## config.mk

```make
export PLATFORM = asap7
export DESIGN_NAME = mem_bus_arbiter
export DESIGN_NICKNAME = d
export VERILOG_FILES = /design/src/rtl/mem_bus_arbiter.sv
export SDC_FILE = /design/constraint.sdc
export NUM_CORES = 1
export LEC_CHECK = 0
export BUFFER_PORTS_ARGS = -buffer_cell BUFx2_ASAP7_75t_R
export CORE_UTILIZATION = 30
export CORNER = BC
export CTS_CLUSTER_DIAMETER = 8
export DETAILED_ROUTE_END_ITERATION = 16
export PLACE_DENSITY_LB_ADDON = 0.15
export SLEW_MARGIN = 20
export SYNTH_ARGS = -nofsm -noshare
export SYNTH_HDL_FRONTEND = slang
export SYNTH_SLANG_ARGS = --single-unit
```

## constraint.sdc

```tcl
# times in ps, capacitances in fF
create_clock -name clk -period 260 [get_ports clk]
set_clock_uncertainty 20 [all_clocks]
set_input_delay 39 -clock clk [delete_from_list [all_inputs] [get_ports clk]]
set_output_delay 39 -clock clk [all_outputs]
set_load 2 [all_outputs]
```

## src/rtl/mem_bus_arbiter.sv

```systemverilog
// Two-requester memory bus arbiter (I-cache / D-cache).
// Grant is combinational with D-cache priority. An anti-starvation counter
// flips that priority once the I-cache has been denied STARVE_LIMIT cycles in a row.
// A tag owner table routes returning load data back to whichever cache issued it.
// Command encoding: 2'd0 = BUS_NONE, 2'd1 = BUS_LOAD, 2'd2 = BUS_STORE.
module mem_bus_arbiter #(
   parameter int XLEN         = 32,
   parameter int STARVE_LIMIT = 4,
   parameter int NUM_TAGS     = 15
) (
   input  logic            clk,
   input  logic            rst,
   input  logic [XLEN-1:0] icache2arb_addr,
   input  logic [1:0]      icache2arb_command,
   input  logic [XLEN-1:0] dcache2arb_addr,
   input  logic [XLEN-1:0] dcache2arb_data,
   input  logic [1:0]      dcache2arb_command,
   output logic [XLEN-1:0] arb2mem_addr,
   output logic [XLEN-1:0] arb2mem_data,
   output logic [1:0]      arb2mem_command,
   input  logic [3:0]      mem2arb_response,
   input  logic [XLEN-1:0] mem2arb_data,
   input  logic [3:0]      mem2arb_tag,
   output logic [3:0]      arb2icache_response,
   output logic [3:0]      arb2dcache_response,
   output logic [XLEN-1:0] arb2icache_data,
   output logic [3:0]      arb2icache_tag,
   output logic [XLEN-1:0] arb2dcache_data,
   output logic [3:0]      arb2dcache_tag,
   output logic            orphan_err
);

   localparam logic [1:0] BUS_NONE = 2'd0;
   localparam logic [1:0] BUS_LOAD = 2'd1;

   logic                ireq, dreq, igrant, dgrant;
   logic [2:0]          starve_q, starve_d;
   // Index 0 is never used: tag 0 means "no tag".
   logic [NUM_TAGS:0]   valid_q, valid_d, owner_q, owner_d;
   logic                orphan_q, orphan_d;
   logic                ret_hit, alloc;

   // Pick the winner: D-cache by default, I-cache once it has starved long enough.
   always_comb begin
      ireq   = (icache2arb_command != BUS_NONE);
      dreq   = (dcache2arb_command != BUS_NONE);
      igrant = ireq && (!dreq || (int'(starve_q) >= STARVE_LIMIT));
      dgrant = dreq && !igrant;
   end

   // Forward the granted request and hand the acceptance tag only to its issuer.
   always_comb begin
      arb2mem_command     = BUS_NONE;
      arb2mem_addr        = '0;
      arb2mem_data        = '0;
      arb2icache_response = 4'd0;
      arb2dcache_response = 4'd0;
      if (igrant) begin
         arb2mem_command     = icache2arb_command;
         arb2mem_addr        = icache2arb_addr;
         arb2icache_response = mem2arb_response;
      end else if (dgrant) begin
         arb2mem_command     = dcache2arb_command;
         arb2mem_addr        = dcache2arb_addr;
         arb2mem_data        = dcache2arb_data;
         arb2dcache_response = mem2arb_response;
      end
   end

   // Route returning load data to the recorded owner; unknown tags go nowhere.
   always_comb begin
      ret_hit         = (mem2arb_tag != 4'd0) && (int'(mem2arb_tag) <= NUM_TAGS)
                        && valid_q[mem2arb_tag];
      arb2icache_tag  = 4'd0;
      arb2icache_data = '0;
      arb2dcache_tag  = 4'd0;
      arb2dcache_data = '0;
      if (ret_hit) begin
         if (owner_q[mem2arb_tag]) begin
            arb2dcache_tag  = mem2arb_tag;
            arb2dcache_data = mem2arb_data;
         end else begin
            arb2icache_tag  = mem2arb_tag;
            arb2icache_data = mem2arb_data;
         end
      end
   end

   // Next state: starvation count, table free-on-return then allocate-on-accept.
   // Allocation is applied last so a same-cycle free/realloc of one tag keeps it valid.
   always_comb begin
      if (ireq && !(igrant && (mem2arb_response != 4'd0)))
         starve_d = (starve_q == 3'd7) ? 3'd7 : starve_q + 3'd1;
      else
         starve_d = 3'd0;
      valid_d  = valid_q;
      owner_d  = owner_q;
      orphan_d = orphan_q;
      if (mem2arb_tag != 4'd0) begin
         if (ret_hit) valid_d[mem2arb_tag] = 1'b0;
         else         orphan_d             = 1'b1;
      end
      alloc = (arb2mem_command == BUS_LOAD) && (mem2arb_response != 4'd0)
              && (int'(mem2arb_response) <= NUM_TAGS);
      if (alloc) begin
         valid_d[mem2arb_response] = 1'b1;
         owner_d[mem2arb_response] = dgrant;
      end
   end

   // State registers; reset empties the table and clears the sticky error.
   always_ff @(posedge clk or negedge rst) begin
      if (!rst) begin
         starve_q <= 3'd0;
         valid_q  <= '0;
         owner_q  <= '0;
         orphan_q <= 1'b0;
      end else begin
         starve_q <= starve_d;
         valid_q  <= valid_d;
         owner_q  <= owner_d;
         orphan_q <= orphan_d;
      end
   end

   assign orphan_err = orphan_q;

endmodule

```

== After elaboration in Yosys (flattened, before gate mapping) ==
Index checks and enable logic that the tools add are counted.
Storage, ports and cells
  flip-flop bits (word level): 36
  output and inout port bits: 147
Operators by class
  $add $sub $neg: 1
  $lt $le $gt $ge: 5
  eq/ne operators: 2
  muxes and demuxes: 31
  bitwise gates (word level): 4
  reduce and logical (&&, ||, !) cells: 17
Operator list (number)
  32-bit two-way mux: 8
  16-bit two-way mux: 3
  4-bit two-way mux: 7
  16-bit AND: 1
  16-bit bitwise mux: 1
  16-bit NOT: 1
  16-bit OR: 1
  4-bit by 5-bit < comparator with 1-bit output (second input constant): 2
  1-bit binary-select mux with 4-bit select: 2
  1-bit demux with 4-bit select: 2
  4-bit by 1-bit >= comparator with 1-bit output (second input constant): 2
  1-bit logical AND: 8
  4-bit nonzero test: 2
  3-bit two-way mux: 2
  1-bit two-way mux: 4
  2-bit two-way mux: 2
  2-bit nonzero test: 2
  3-bit by 1-bit adder with 3-bit output (second input constant): 1
  3-bit equality test (second input constant): 1
  3-bit >= comparator (second input constant): 1
  1-bit zero test: 3
  2-bit by 1-bit equality test with 1-bit output (second input constant): 1
  2-bit AND reduction: 1
  1-bit logical OR: 1
  1-bit NOT: 1

== Longest topological paths before layout ==
Gate-level depths: netlist of the first run.
  depth after elaboration: 11
  gate-level depth with buffers: 8

== Least setup slack after synthesis of the first run ==
No wires, ideal clock.
  path kind: input to output
  start point: in mem2arb_tag[2]
  end point: out arb2dcache_data[10]
  data arrival time: 193.8 ps
  path slack: 7.2 ps
  stages on the path: 7
  path buffers: 2
  path through: BUFx2 INVx1 AND2x2 OA211x2 AOI221x1 BUFx3 AND3x1
On the way
  longest elaborated chain between the ends: 4
  elaborated cells between the ends (all ways): 8
  those cells by class: 6 x mux; 2 x reduce/logical
RTL lines
  from (decl): line 23  | input logic [3:0] mem2arb_tag,
  1-bit binary-select mux with 4-bit select, on equally long branches: line 79, 73
  1-bit two-way mux, on equally long branches: line 79, 73
  32-bit two-way mux or 1-bit logical AND (tied branches): line 79, 73
  32-bit two-way mux (*): line 78  | if (ret_hit) begin
  to (decl): line 28  | output logic [XLEN-1:0] arb2dcache_data,
Mark *: on every way between the ends. The rest lies on a longest branch, timed or not. The select of a mux whose other input is x is not followed.

== Final worst setup path of the first run ==
  start point: reg owner_q[14]
  end point: out arb2icache_data[5]
On the way
  longest elaborated chain between the ends: 4
RTL lines
  from (decl): line 39  | logic [NUM_TAGS:0] valid_q, valid_d, owner_q, owner_d;
  from (signal assigned): line 121  | owner_q <= owner_d;
  1-bit binary-select mux with 4-bit select: line 79  | if (owner_q[mem2arb_tag]) begin
  1-bit two-way mux (implied by the code): line 79
  32-bit two-way mux: line 79
  32-bit two-way mux: line 78
  to (decl): line 26  | output logic [XLEN-1:0] arb2icache_data,
No other way between the ends. The select of a mux whose other input is x is not followed.

==> results.toml, run 1 <==
[power_and_ir_drop]
finalPower_mw = 1.24
power_leakage_nw = 52.9
power_density_nw_per_um2 = 15100
vdd_drop_max_mv = 4.13
p_int_mw = 0.788
pwr-share-clk_pct = 13.2
power_switching_mw = 0.454
p_seq_share_pct = 23.2
pwr-share-comb_pct = 63.6
p_sw_share_pct = 36.5

[synthesis]
synth.top_cell.area_share_pct = 26.4
synthesis.area_um2 = 48.7
ys_seq_elements = 34
synth.area.top_cells = "DFFASRHQNx1, AND3x1, AND2x2"
syn_inst = 407
synth.distinct_cells = 28
yosysTopAreaCell = "DFFASRHQNx1"
syn-mean-instance-area_um2 = 0.120
seq_area_frac_synth_pct = 26.4
yosys_warnings = 1

[drt]
totalWireLength_um = 1830
viasPerCell = 6.57
postRouteAntennaNets = 0
first_iter_violations = 89
via_count = 5481
detail_route.wl_per_cell_um = 2.19
dr.pass1.iters = 4
drc_errors = 0

[die]
fp.dieH_um = 14.7
core-area_um2 = 158
core.rowCount = 46
io-pin-count = 289
die_x_um = 14.7
initial_core_util_pct = 30.9
dieArea_um2 = 217

[sta]
finalHoldViolCount = 0
setup_viol = 122
tns_ps = -2737
slew_viol_final = 0
timing.fmax_mhz = 3360
fin_crit_sh_pct = 115
finalWorstPathRequiredPeriod_ps = 298
rsz0062_at_grt = "true"
setup_ws_ps = -37.8
tightest_slew_ps = 123
max_slew_margin_pct = 61.5

[global_routing]
use_m4_pct = 7.37
grt.total_usage_pct = 8.99
top_usage_layer = "M2"
grt_pass1_vias = 5045
grt-ovfl-total = 0
grt_use_m3_pct = 17.0
use_m2_pct = 17.1
grt_max_degree = 38
grt_pass1_wl_um = 2500

[critical_path]
r2r-end = "owner_q[2]$_DFFE_PN0P_"
r2r_cells = 6
critPathBufInv = 2
worstSetupStartpointType = "flop"
critPathMaxFanout = 8
max_stage_delay_ps = 43
cp.arrival_ps = 239
endpoint_kind = "output pin"
crit_start = "owner_q[14]$_DFFE_PN0P_"
cp_slowest_cell = "DFFASRHQNx1"
r2r-start = "starve_q[2]$_DFF_PN0_"
crit_chain = "AND2x2 -> AO211x2 -> AO33x2 -> AO221x2 -> BUFx6f -> AND3x1 -> BUFx3"
crit_cells = 7
cp.required_ps = 201
rrSetupSlack_ps = 32
critical_path.top_delay_family = "compound AO/OA/AOI/OAI gates"
path_class = "reg2out"
crit_path_end = "arb2icache_data[5]"

[finish]
drive_gt1_share_pct = 61.7
final_common_cell = "BUFx2"
area_growth_pct = 68.8
fillers = 785
mostFrequentLayoutCells = "BUFx2, BUFx3, AND3x1, BUFx6f, AND2x2"
n_antenna_cell = 0
finalNetCount = 883

[cts]
ctsHtreeMaxLevel = 2
clk_root_buffer_cell = "BUFx4"
cts_tree = "built"
clockBufferDepth = 2
clk_latency_ps = 42
clk_pin_slew_ps = 16
numCtsBuffers = 5
cts_sinks = 34

[worst_hold_path]
holdCritPathClass = "in2async"

[placed_design]
dp_hpwl_um = 1410
portBuffers = 288
place.gp.congestion = 0.616

[status]
status = "finished with violations"
violations = "setup timing"

[flow_run]
max-cap-violations = 0
area by class of cell:
type                       instances  area [um2]  area share (%)
multi-input combinational        307        32.7            39.7
timing repair buffer             334        30.5            37.0
sequential                        34        12.9            15.7
tap                               92        2.68            3.26
tie                               34        1.49            1.81
inverter                          25        1.09            1.33
clock buffer                       8       0.991            1.21
how the worst min path moves through the flow:
stage	startpoint	to	slack, ps
after global placement	orphan_err$_DFFE_PN0P_	orphan_err$_DFFE_PN0P_	17
after floorplan	rst	orphan_err$_DFFE_PN0P_	2
after global routing	rst	starve_q[2]$_DFF_PN0_	5
after detailed placement	orphan_err$_DFFE_PN0P_	orphan_err$_DFFE_PN0P_	18
after CTS	rst	starve_q[0]$_DFF_PN0_	7
final	rst	starve_q[0]$_DFF_PN0_	1
stage by stage:
| stage | instances | setup slack, ps | hold WS [ps] | util, % | cell area [um2] |
|---|---|---|---|---|---|
| 2_1_floorplan | 440 | 7.23 | 2.10 | - | 50.2 |
| 3_3_place_gp | 804 | -20.7 | 17.1 | 46.4 | 73.1 |
| 3_5_place_dp | 804 | -24.2 | 17.6 | 46.4 | 73.1 |
| 4_1_cts | 820 | -37.9 | 7.06 | 48.6 | 76.5 |
| 5_1_grt | 834 | -44.3 | 5.37 | 52.2 | 82.3 |
| 6_report | 834 | -37.8 | 1.38 | 52.2 | 82.3 |
routing by layer:
metal	up-vias	wire length [um]
M7	-	0
M6	0	0
M5	0	111
M4	121	331
M3	504	803
M2	2763	581
M1	2093	-
registers in the layout, indices dropped and copies added (netlist names):
name        count
orphan_err      1
owner_q        15
starve_q        3
valid_q        15
Yosys cell counts (all sizes together):
master / count
AND2: 59
AO221: 1
OR5: 3
NOR2: 7
AOI221: 1
AO211: 5
OR2: 3
AOI21: 16
OR3: 17
OA211: 9
AO21: 17
BUF: 40
AND3: 75
DFFASRHQN: 34
AO33: 1
AOI211: 2
AND4: 4
AO22: 33
TIEHI: 1
NAND2: 27
OA31: 1
OA21: 6
INV: 25
OAI21: 4
AND5: 11
OR4: 5
power by group through the flow:
stage	clock, mW	combinational (mW)	sequential [mW]
detailed placement	0	0.613	0.294
CTS	0.166	0.659	0.289
floorplan	0	0.417	0.287
global placement	0	0.610	0.294
global route	0.173	0.818	0.291
finish	0.164	0.789	0.288
timing repair:
action / 4_1_cts / 5_1_grt
setup buffers: 3 / 7
hold endpoints to repair: 11 / 0
setup endpoints to repair: 130 / 121
hold buffers: 1 / 0
pin swaps: 34 / 19
gates resized for setup: 89 / 169
gates cloned: 4 / 7
kinds of logic after synthesis:
family / after synthesis / synth area share (%)
buffers and inverters: 65 / 9.78
other: 1 / 0.0897
AO/OA/AOI/OAI: 96 / 24.7
AND/OR/NAND/NOR: 211 / 39.0
flip-flops: 34 / 26.4
worst register-to-register path, stage delays in order, from the launching register on:
cell         delay [ps]
DFFASRHQNx1          47
BUFx3                22
AND2x2               16
OA21x2               20
AO211x2              31
OR5x1                46
AOI21x1              12
Note: power is estimated with default switching activity, not from simulation.
==> run 2: changes to the inputs <==
==> constraint.sdc (replaced) <==
# times in ps, capacitances in fF
create_clock -name clk -period 301 [get_ports clk]
set_clock_uncertainty 20 [all_clocks]
set_input_delay 45.15 -clock clk [delete_from_list [all_inputs] [get_ports clk]]
set_output_delay 45.15 -clock clk [all_outputs]
set_load 2 [all_outputs]
==> run 2 against run 1 <==
  * The flow finishes with violations (hold timing)
  * Routed wire length shrank 3.8%
  * Power shrank 24%
  * Flip-flop and latch count is the same
  * Via count shrank 2.0%
  * First-iteration DRC count grew 6.7%
  * Final cell count shrank 2.3%
  * Register-to-register slack gained 34 ps
  * Die area is the same
  * Critical endpoint is now arb2icache_data[13]
  * Highest routed layer unchanged
==> results.toml, run 2 (synthesized netlist as in run 1, its figures left out) <==
[critical_path]
cp.required_ps = 236
critPathMaxFanout = 15
path_class = "reg2out"
worstSetupStartpointType = "flop"
cp.arrival_ps = 235
endpoint_kind = "output pin"

[drt]
detail_route.wl_per_cell_um = 2.16
postRouteAntennaNets = 0
route.m4.wl_um = 303
drc_errors = 0
viasPerCell = 6.59
first_iter_violations = 95
totalWireLength_um = 1760
via_count = 5370
m3_length_um = 770
dr.pass1.iters = 4
route.layer.m2.wl_um = 579

[sta]
slew_viol_final = 0
rsz0062_at_grt = "true"
finalWorstPathRequiredPeriod_ps = 300
fin_crit_sh_pct = 99.8
max_slew_margin_pct = 62.1
finalHoldViolCount = 2
setup_viol = 0
timing.fmax_mhz = 3330
whs_ps = -1.44
tightest_slew_ps = 121

[global_routing]
grt_max_degree = 43
grt.total_usage_pct = 8.90
grt-ovfl-total = 0
grt_pass1_wl_um = 2490
grt_pass1_vias = 4933

[cts]
cts-hold-fix-buffers = 0
clk_latency_ps = 41
cts_sinks = 34
ctsHtreeMaxLevel = 2
clockBufferDepth = 2
clk_pin_slew_ps = 16
numCtsBuffers = 5
cts_tree = "built"
clk_root_buffer_cell = "BUFx4"

[finish]
finalNetCount = 866
final_util_pct = 48.5
mostFrequentLayoutCells = "BUFx2, AND3x1, BUFx3, AND2x2"
multiInputGateArea_um2 = 31.1
drive_gt1_share_pct = 56.6
final_common_cell = "BUFx2"
fillers = 831
area_growth_pct = 56.7
regArea_um2 = 12.9
reg_top3 = "owner_q: 15 flops, valid_q: 15 flops, starve_q: 3 flops"
n_antenna_cell = 0

[die]
core.rowCount = 46
fp.dieH_um = 14.7
io-pin-count = 289
die_x_um = 14.7
core-area_um2 = 158
dieArea_um2 = 217
initial_core_util_pct = 30.9

[power_and_ir_drop]
finalPower_mw = 0.943
vdd_drop_max_mv = 2.51
power_density_nw_per_um2 = 12300
power_leakage_nw = 45.5

[placed_design]
dp_hpwl_um = 1420
portBuffers = 288
place.gp.congestion = 0.617

[flow_run]
max-cap-violations = 0

[status]
violations = "hold timing"
status = "finished with violations"

[worst_hold_path]
holdCritPathClass = "in2async"
[run 2: cell type report]
cell class	instances	share of cell area, %
inverters	25	1.45
clock buffers	6	0.897
multi-input cells	307	40.7
repair buffers	317	34.7
well taps	92	3.51
flip-flops and latches	34	16.9
tie cells	34	1.95
[run 2: per-stage QoR]
step | cell area (um2) | hold slack [ps] | std cells | setup WS [ps] | TNS [ps]
after floorplan | 50.2 | 8.25 | 440 | 35.9 | 0
after global placement | 72.1 | 17.1 | 793 | 2.54 | 0
after detailed placement | 72.1 | 18.2 | 793 | -0.156 | -0.156
after CTS | 73.2 | 3.04 | 803 | -0.186 | -0.558
after global routing | 76.4 | 0.957 | 815 | -7.92 | -305
final | 76.4 | -1.44 | 815 | 0.664 | 0
[run 2: layer usage]
metal / up-vias / GRT usage, % / share of wire (%)
M1: 2057 / - / -
M5: 0 / 2.74 / 5.9
M4: 120 / 7.19 / 17
M7: - / 0 / 0
M6: 0 / 0 / 0
M2: 2745 / 17.3 / 33
M3: 448 / 16.7 / 44
[run 2: power breakdown]
group          switching, mW  internal, mW
logic                  0.272         0.312
registers             0.0354         0.214
clock network         0.0551        0.0547
total                  0.362         0.581
[run 2: path summary, 6_finish.rpt]
kind | start | endpoint | slack [ps] | cells after the start
min in group clk | orphan_err$_DFFE_PN0P_ | orphan_err$_DFFE_PN0P_ | 18 | 1
worst min-delay path | rst | starve_q[2]$_DFF_PN0_ | -1 | 1
worst max-delay path | owner_q[15]$_DFFE_PN0P_ | arb2icache_data[13] | 0.7 | 7
max in group asynchronous | rst | valid_q[7]$_DFF_PN0_ | 234 | 1
worst min register to register | orphan_err$_DFFE_PN0P_ | orphan_err$_DFFE_PN0P_ | 18 | 1
worst max register to register | starve_q[2]$_DFF_PN0_ | owner_q[7]$_DFFE_PN0P_ | 66 | 6
[run 2: critical path, cell delays in order, from the launching register on]
cell and delay, ps:
DFFASRHQNx1 44, AND2x2 19, AO211x2 16, AO33x2 32, AO221x2 33, BUFx6f 19, AND3x1 15, BUFx3 14
[run 2: timing repair]
item	in CTS	in global routing
pin swaps	3	3
cloned	1	8
gates resized for setup	4	68
setup buffers	3	4
setup endpoints to repair	50	84
==> run 3: changes to the inputs <==
--- a/config.mk
+++ b/config.mk
@@ -5,6 +5,7 @@
 export SDC_FILE = /design/constraint.sdc
 export NUM_CORES = 1
 export LEC_CHECK = 0
+export ABC_AREA = 1
 export BUFFER_PORTS_ARGS = -buffer_cell BUFx2_ASAP7_75t_R
 export CORE_UTILIZATION = 30
 export CORNER = BC
==> run 3 against run 2 <==
  * The flow still finishes with violations (hold timing)
  * Worst hold slack got worse by 0.13 ps
  * First-iteration DRC count fell by 2.1%
  * Fmax rose by 0.16%
  * Utilization fell by 5.6 points
  * Final cell count rose by 20%
  * Worst setup slack improved by 0.49 ps
==> results.toml, run 3 <==
[power_and_ir_drop]
power_density_nw_per_um2 = 12000
finalPower_mw = 1.10
power_leakage_nw = 51.1
vdd_drop_max_mv = 2.33

[finish]
regArea_um2 = 12.9
area_growth_pct = 41.2
fin_area_um2 = 91.4
final_util_pct = 42.8
n_antenna_cell = 0
final_common_cell = "BUFx2"
reg_top3 = "owner_q: 15 flops, valid_q: 15 flops, starve_q: 3 flops"
multiInputGateArea_um2 = 43.6
mostFrequentLayoutCells = "BUFx2, OAI21x1, INVx1, NOR2x2, AND3x1"
fillers = 1144
drive_gt1_share_pct = 51.5
finalNetCount = 1007

[sta]
slew_viol_final = 0
max_slew_margin_pct = 60.8
whs_ps = -1.57
finalHoldViolCount = 1
finalWorstPathRequiredPeriod_ps = 300
tns_ps = 0
setup_viol = 0
fin_crit_sh_pct = 99.6
tightest_slew_ps = 126
timing.fmax_mhz = 3340

[critical_path]
endpoint_kind = "output pin"
r2r-start = "starve_q[2]$_DFF_PN0_"
critPathMaxFanout = 25
cp.arrival_ps = 235
rrSetupSlack_ps = 52
worstSetupStartpointType = "input port"
r2r_cells = 8
path_class = "in2out"
r2r-end = "owner_q[4]$_DFFE_PN0P_"
cp.required_ps = 236

[drt]
drc_errors = 0
viasPerCell = 6.10
via_count = 5942
totalWireLength_um = 1850
dr.pass1.iters = 4
postRouteAntennaNets = 0
detail_route.wl_per_cell_um = 1.90
first_iter_violations = 93

[die]
core-area_um2 = 213
fp.dieH_um = 16.7
die_x_um = 16.7
initial_core_util_pct = 30.3
core.rowCount = 54
dieArea_um2 = 279
io-pin-count = 289

[cts]
cts_tree = "built"
clk_root_buffer_cell = "BUFx4"
cts_sinks = 34
clk_latency_ps = 41
clockBufferDepth = 2
ctsHtreeMaxLevel = 2
cts-hold-fix-buffers = 0
clk_pin_slew_ps = 15
numCtsBuffers = 5

[synthesis]
synth.area.top_cells = "DFFASRHQNx1, NOR2x2, OAI21x1"
seq_area_frac_synth_pct = 19.9
yosysTopAreaCell = "DFFASRHQNx1"
synth.distinct_cells = 27
synth.top_cell.area_share_pct = 19.9
async_reset_ff_share_pct = 100
ys_seq_elements = 34
syn-mean-instance-area_um2 = 0.120
yosys_warnings = 1
synth.most_common_cell = "OAI21x1"
syn_inst = 538
synth_common_cells = "OAI21x1, INVx1, NOR2x2, AND3x1, NAND2x1"
synthesis.area_um2 = 64.7
ys.flop_type = "DFFASRHQNx1"

[status]
violations = "hold timing"
status = "finished with violations"

[global_routing]
grt.total_usage_pct = 7.86
grt_pass1_wl_um = 2900
grt_max_degree = 41
grt_pass1_vias = 5699
grt-ovfl-total = 0

[flow_run]
max-cap-violations = 0

[worst_hold_path]
holdCritPathClass = "in2async"

[placed_design]
portBuffers = 288
dp_hpwl_um = 1580
placed_area_um2 = 89.6
place.gp.congestion = 0.617
==> run 3: final cells by class <==
cell class	count	share of cell area [%]
Multi-Input combinational cell	385	47.7
Timing Repair Buffer	329	28.2
Sequential cell	34	14.1
Inverter	76	3.81
Tap cell	108	3.44
Tie cell	34	1.63
Clock buffer	8	1.08
==> run 3: kinds of logic after synthesis <==
kind of cell | synth area share, %
buf+inv | 12.7
compound gates | 26.6
simple gates | 40.7
other cells | 0.0676
flops | 19.9
==> run 3: timing repair <==
item                                    4_1_cts  5_1_grt
pin swaps                                     0       11
endpoints found under the hold margin         0        0
endpoints found under the setup margin       68       58
gates resized for setup                       1       13
setup buffers                                 1        2
==> run 3: how the worst max path moves through the flow <==
| stage | start | end | cells past startpoint |
|---|---|---|---|
| after floorplan | starve_q[2]$_DFF_PN0_ | arb2mem_addr[1] | 7 |
| after global placement | mem2arb_tag[1] | arb2dcache_data[19] | 11 |
| after detailed placement | mem2arb_tag[1] | arb2dcache_data[20] | 11 |
| after CTS | valid_q[6]$_DFF_PN0_ | arb2icache_data[10] | 9 |
| after global routing | mem2arb_tag[0] | arb2dcache_data[13] | 12 |
| final | mem2arb_tag[0] | arb2dcache_data[15] | 12 |
==> run 3: metrics by stage <==
step	cells	hold WS, ps	worst slack, ps
after global placement	963	16.9	3.58
after global routing	974	2.00	-4.17
final	974	-1.57	1.16
after CTS	972	1.36	1.55
after detailed placement	963	17.3	2.49
after floorplan	571	8.25	40.9
==> run 3: metal layers <==
metal / GRT usage [%] / part of all wire [%] / routed length [um] / vias to the layer above
M7: 0 / 0 / 0 / -
M6: 0 / 0 / 0 / 0
M5: 2.50 / 4.3 / 80 / 0
M4: 5.58 / 17 / 311 / 90
M3: 12.5 / 39 / 724 / 472
M2: 18.6 / 40 / 734 / 2982
M1: - / - / - / 2398
==> run 3: critical path, stage by stage <==
cell and delay (ps):
BUFx2 16, BUFx6f 17, BUFx4f 17, NOR2x2 11, INVx1 8, AOI21x1 8, OAI21x1 13, NAND2x2 10
BUFx12f 18, OAI21x1 27, NOR2x2 12, BUFx2 17
==> run 3: power breakdown <==
| group | internal [mW] | leakage, nW | switching, mW |
|---|---|---|---|
| Clock | 0.0811 | 0.805 | 0.0585 |
| Combinational | 0.297 | 46.6 | 0.417 |
| Sequential | 0.213 | 3.74 | 0.0347 |
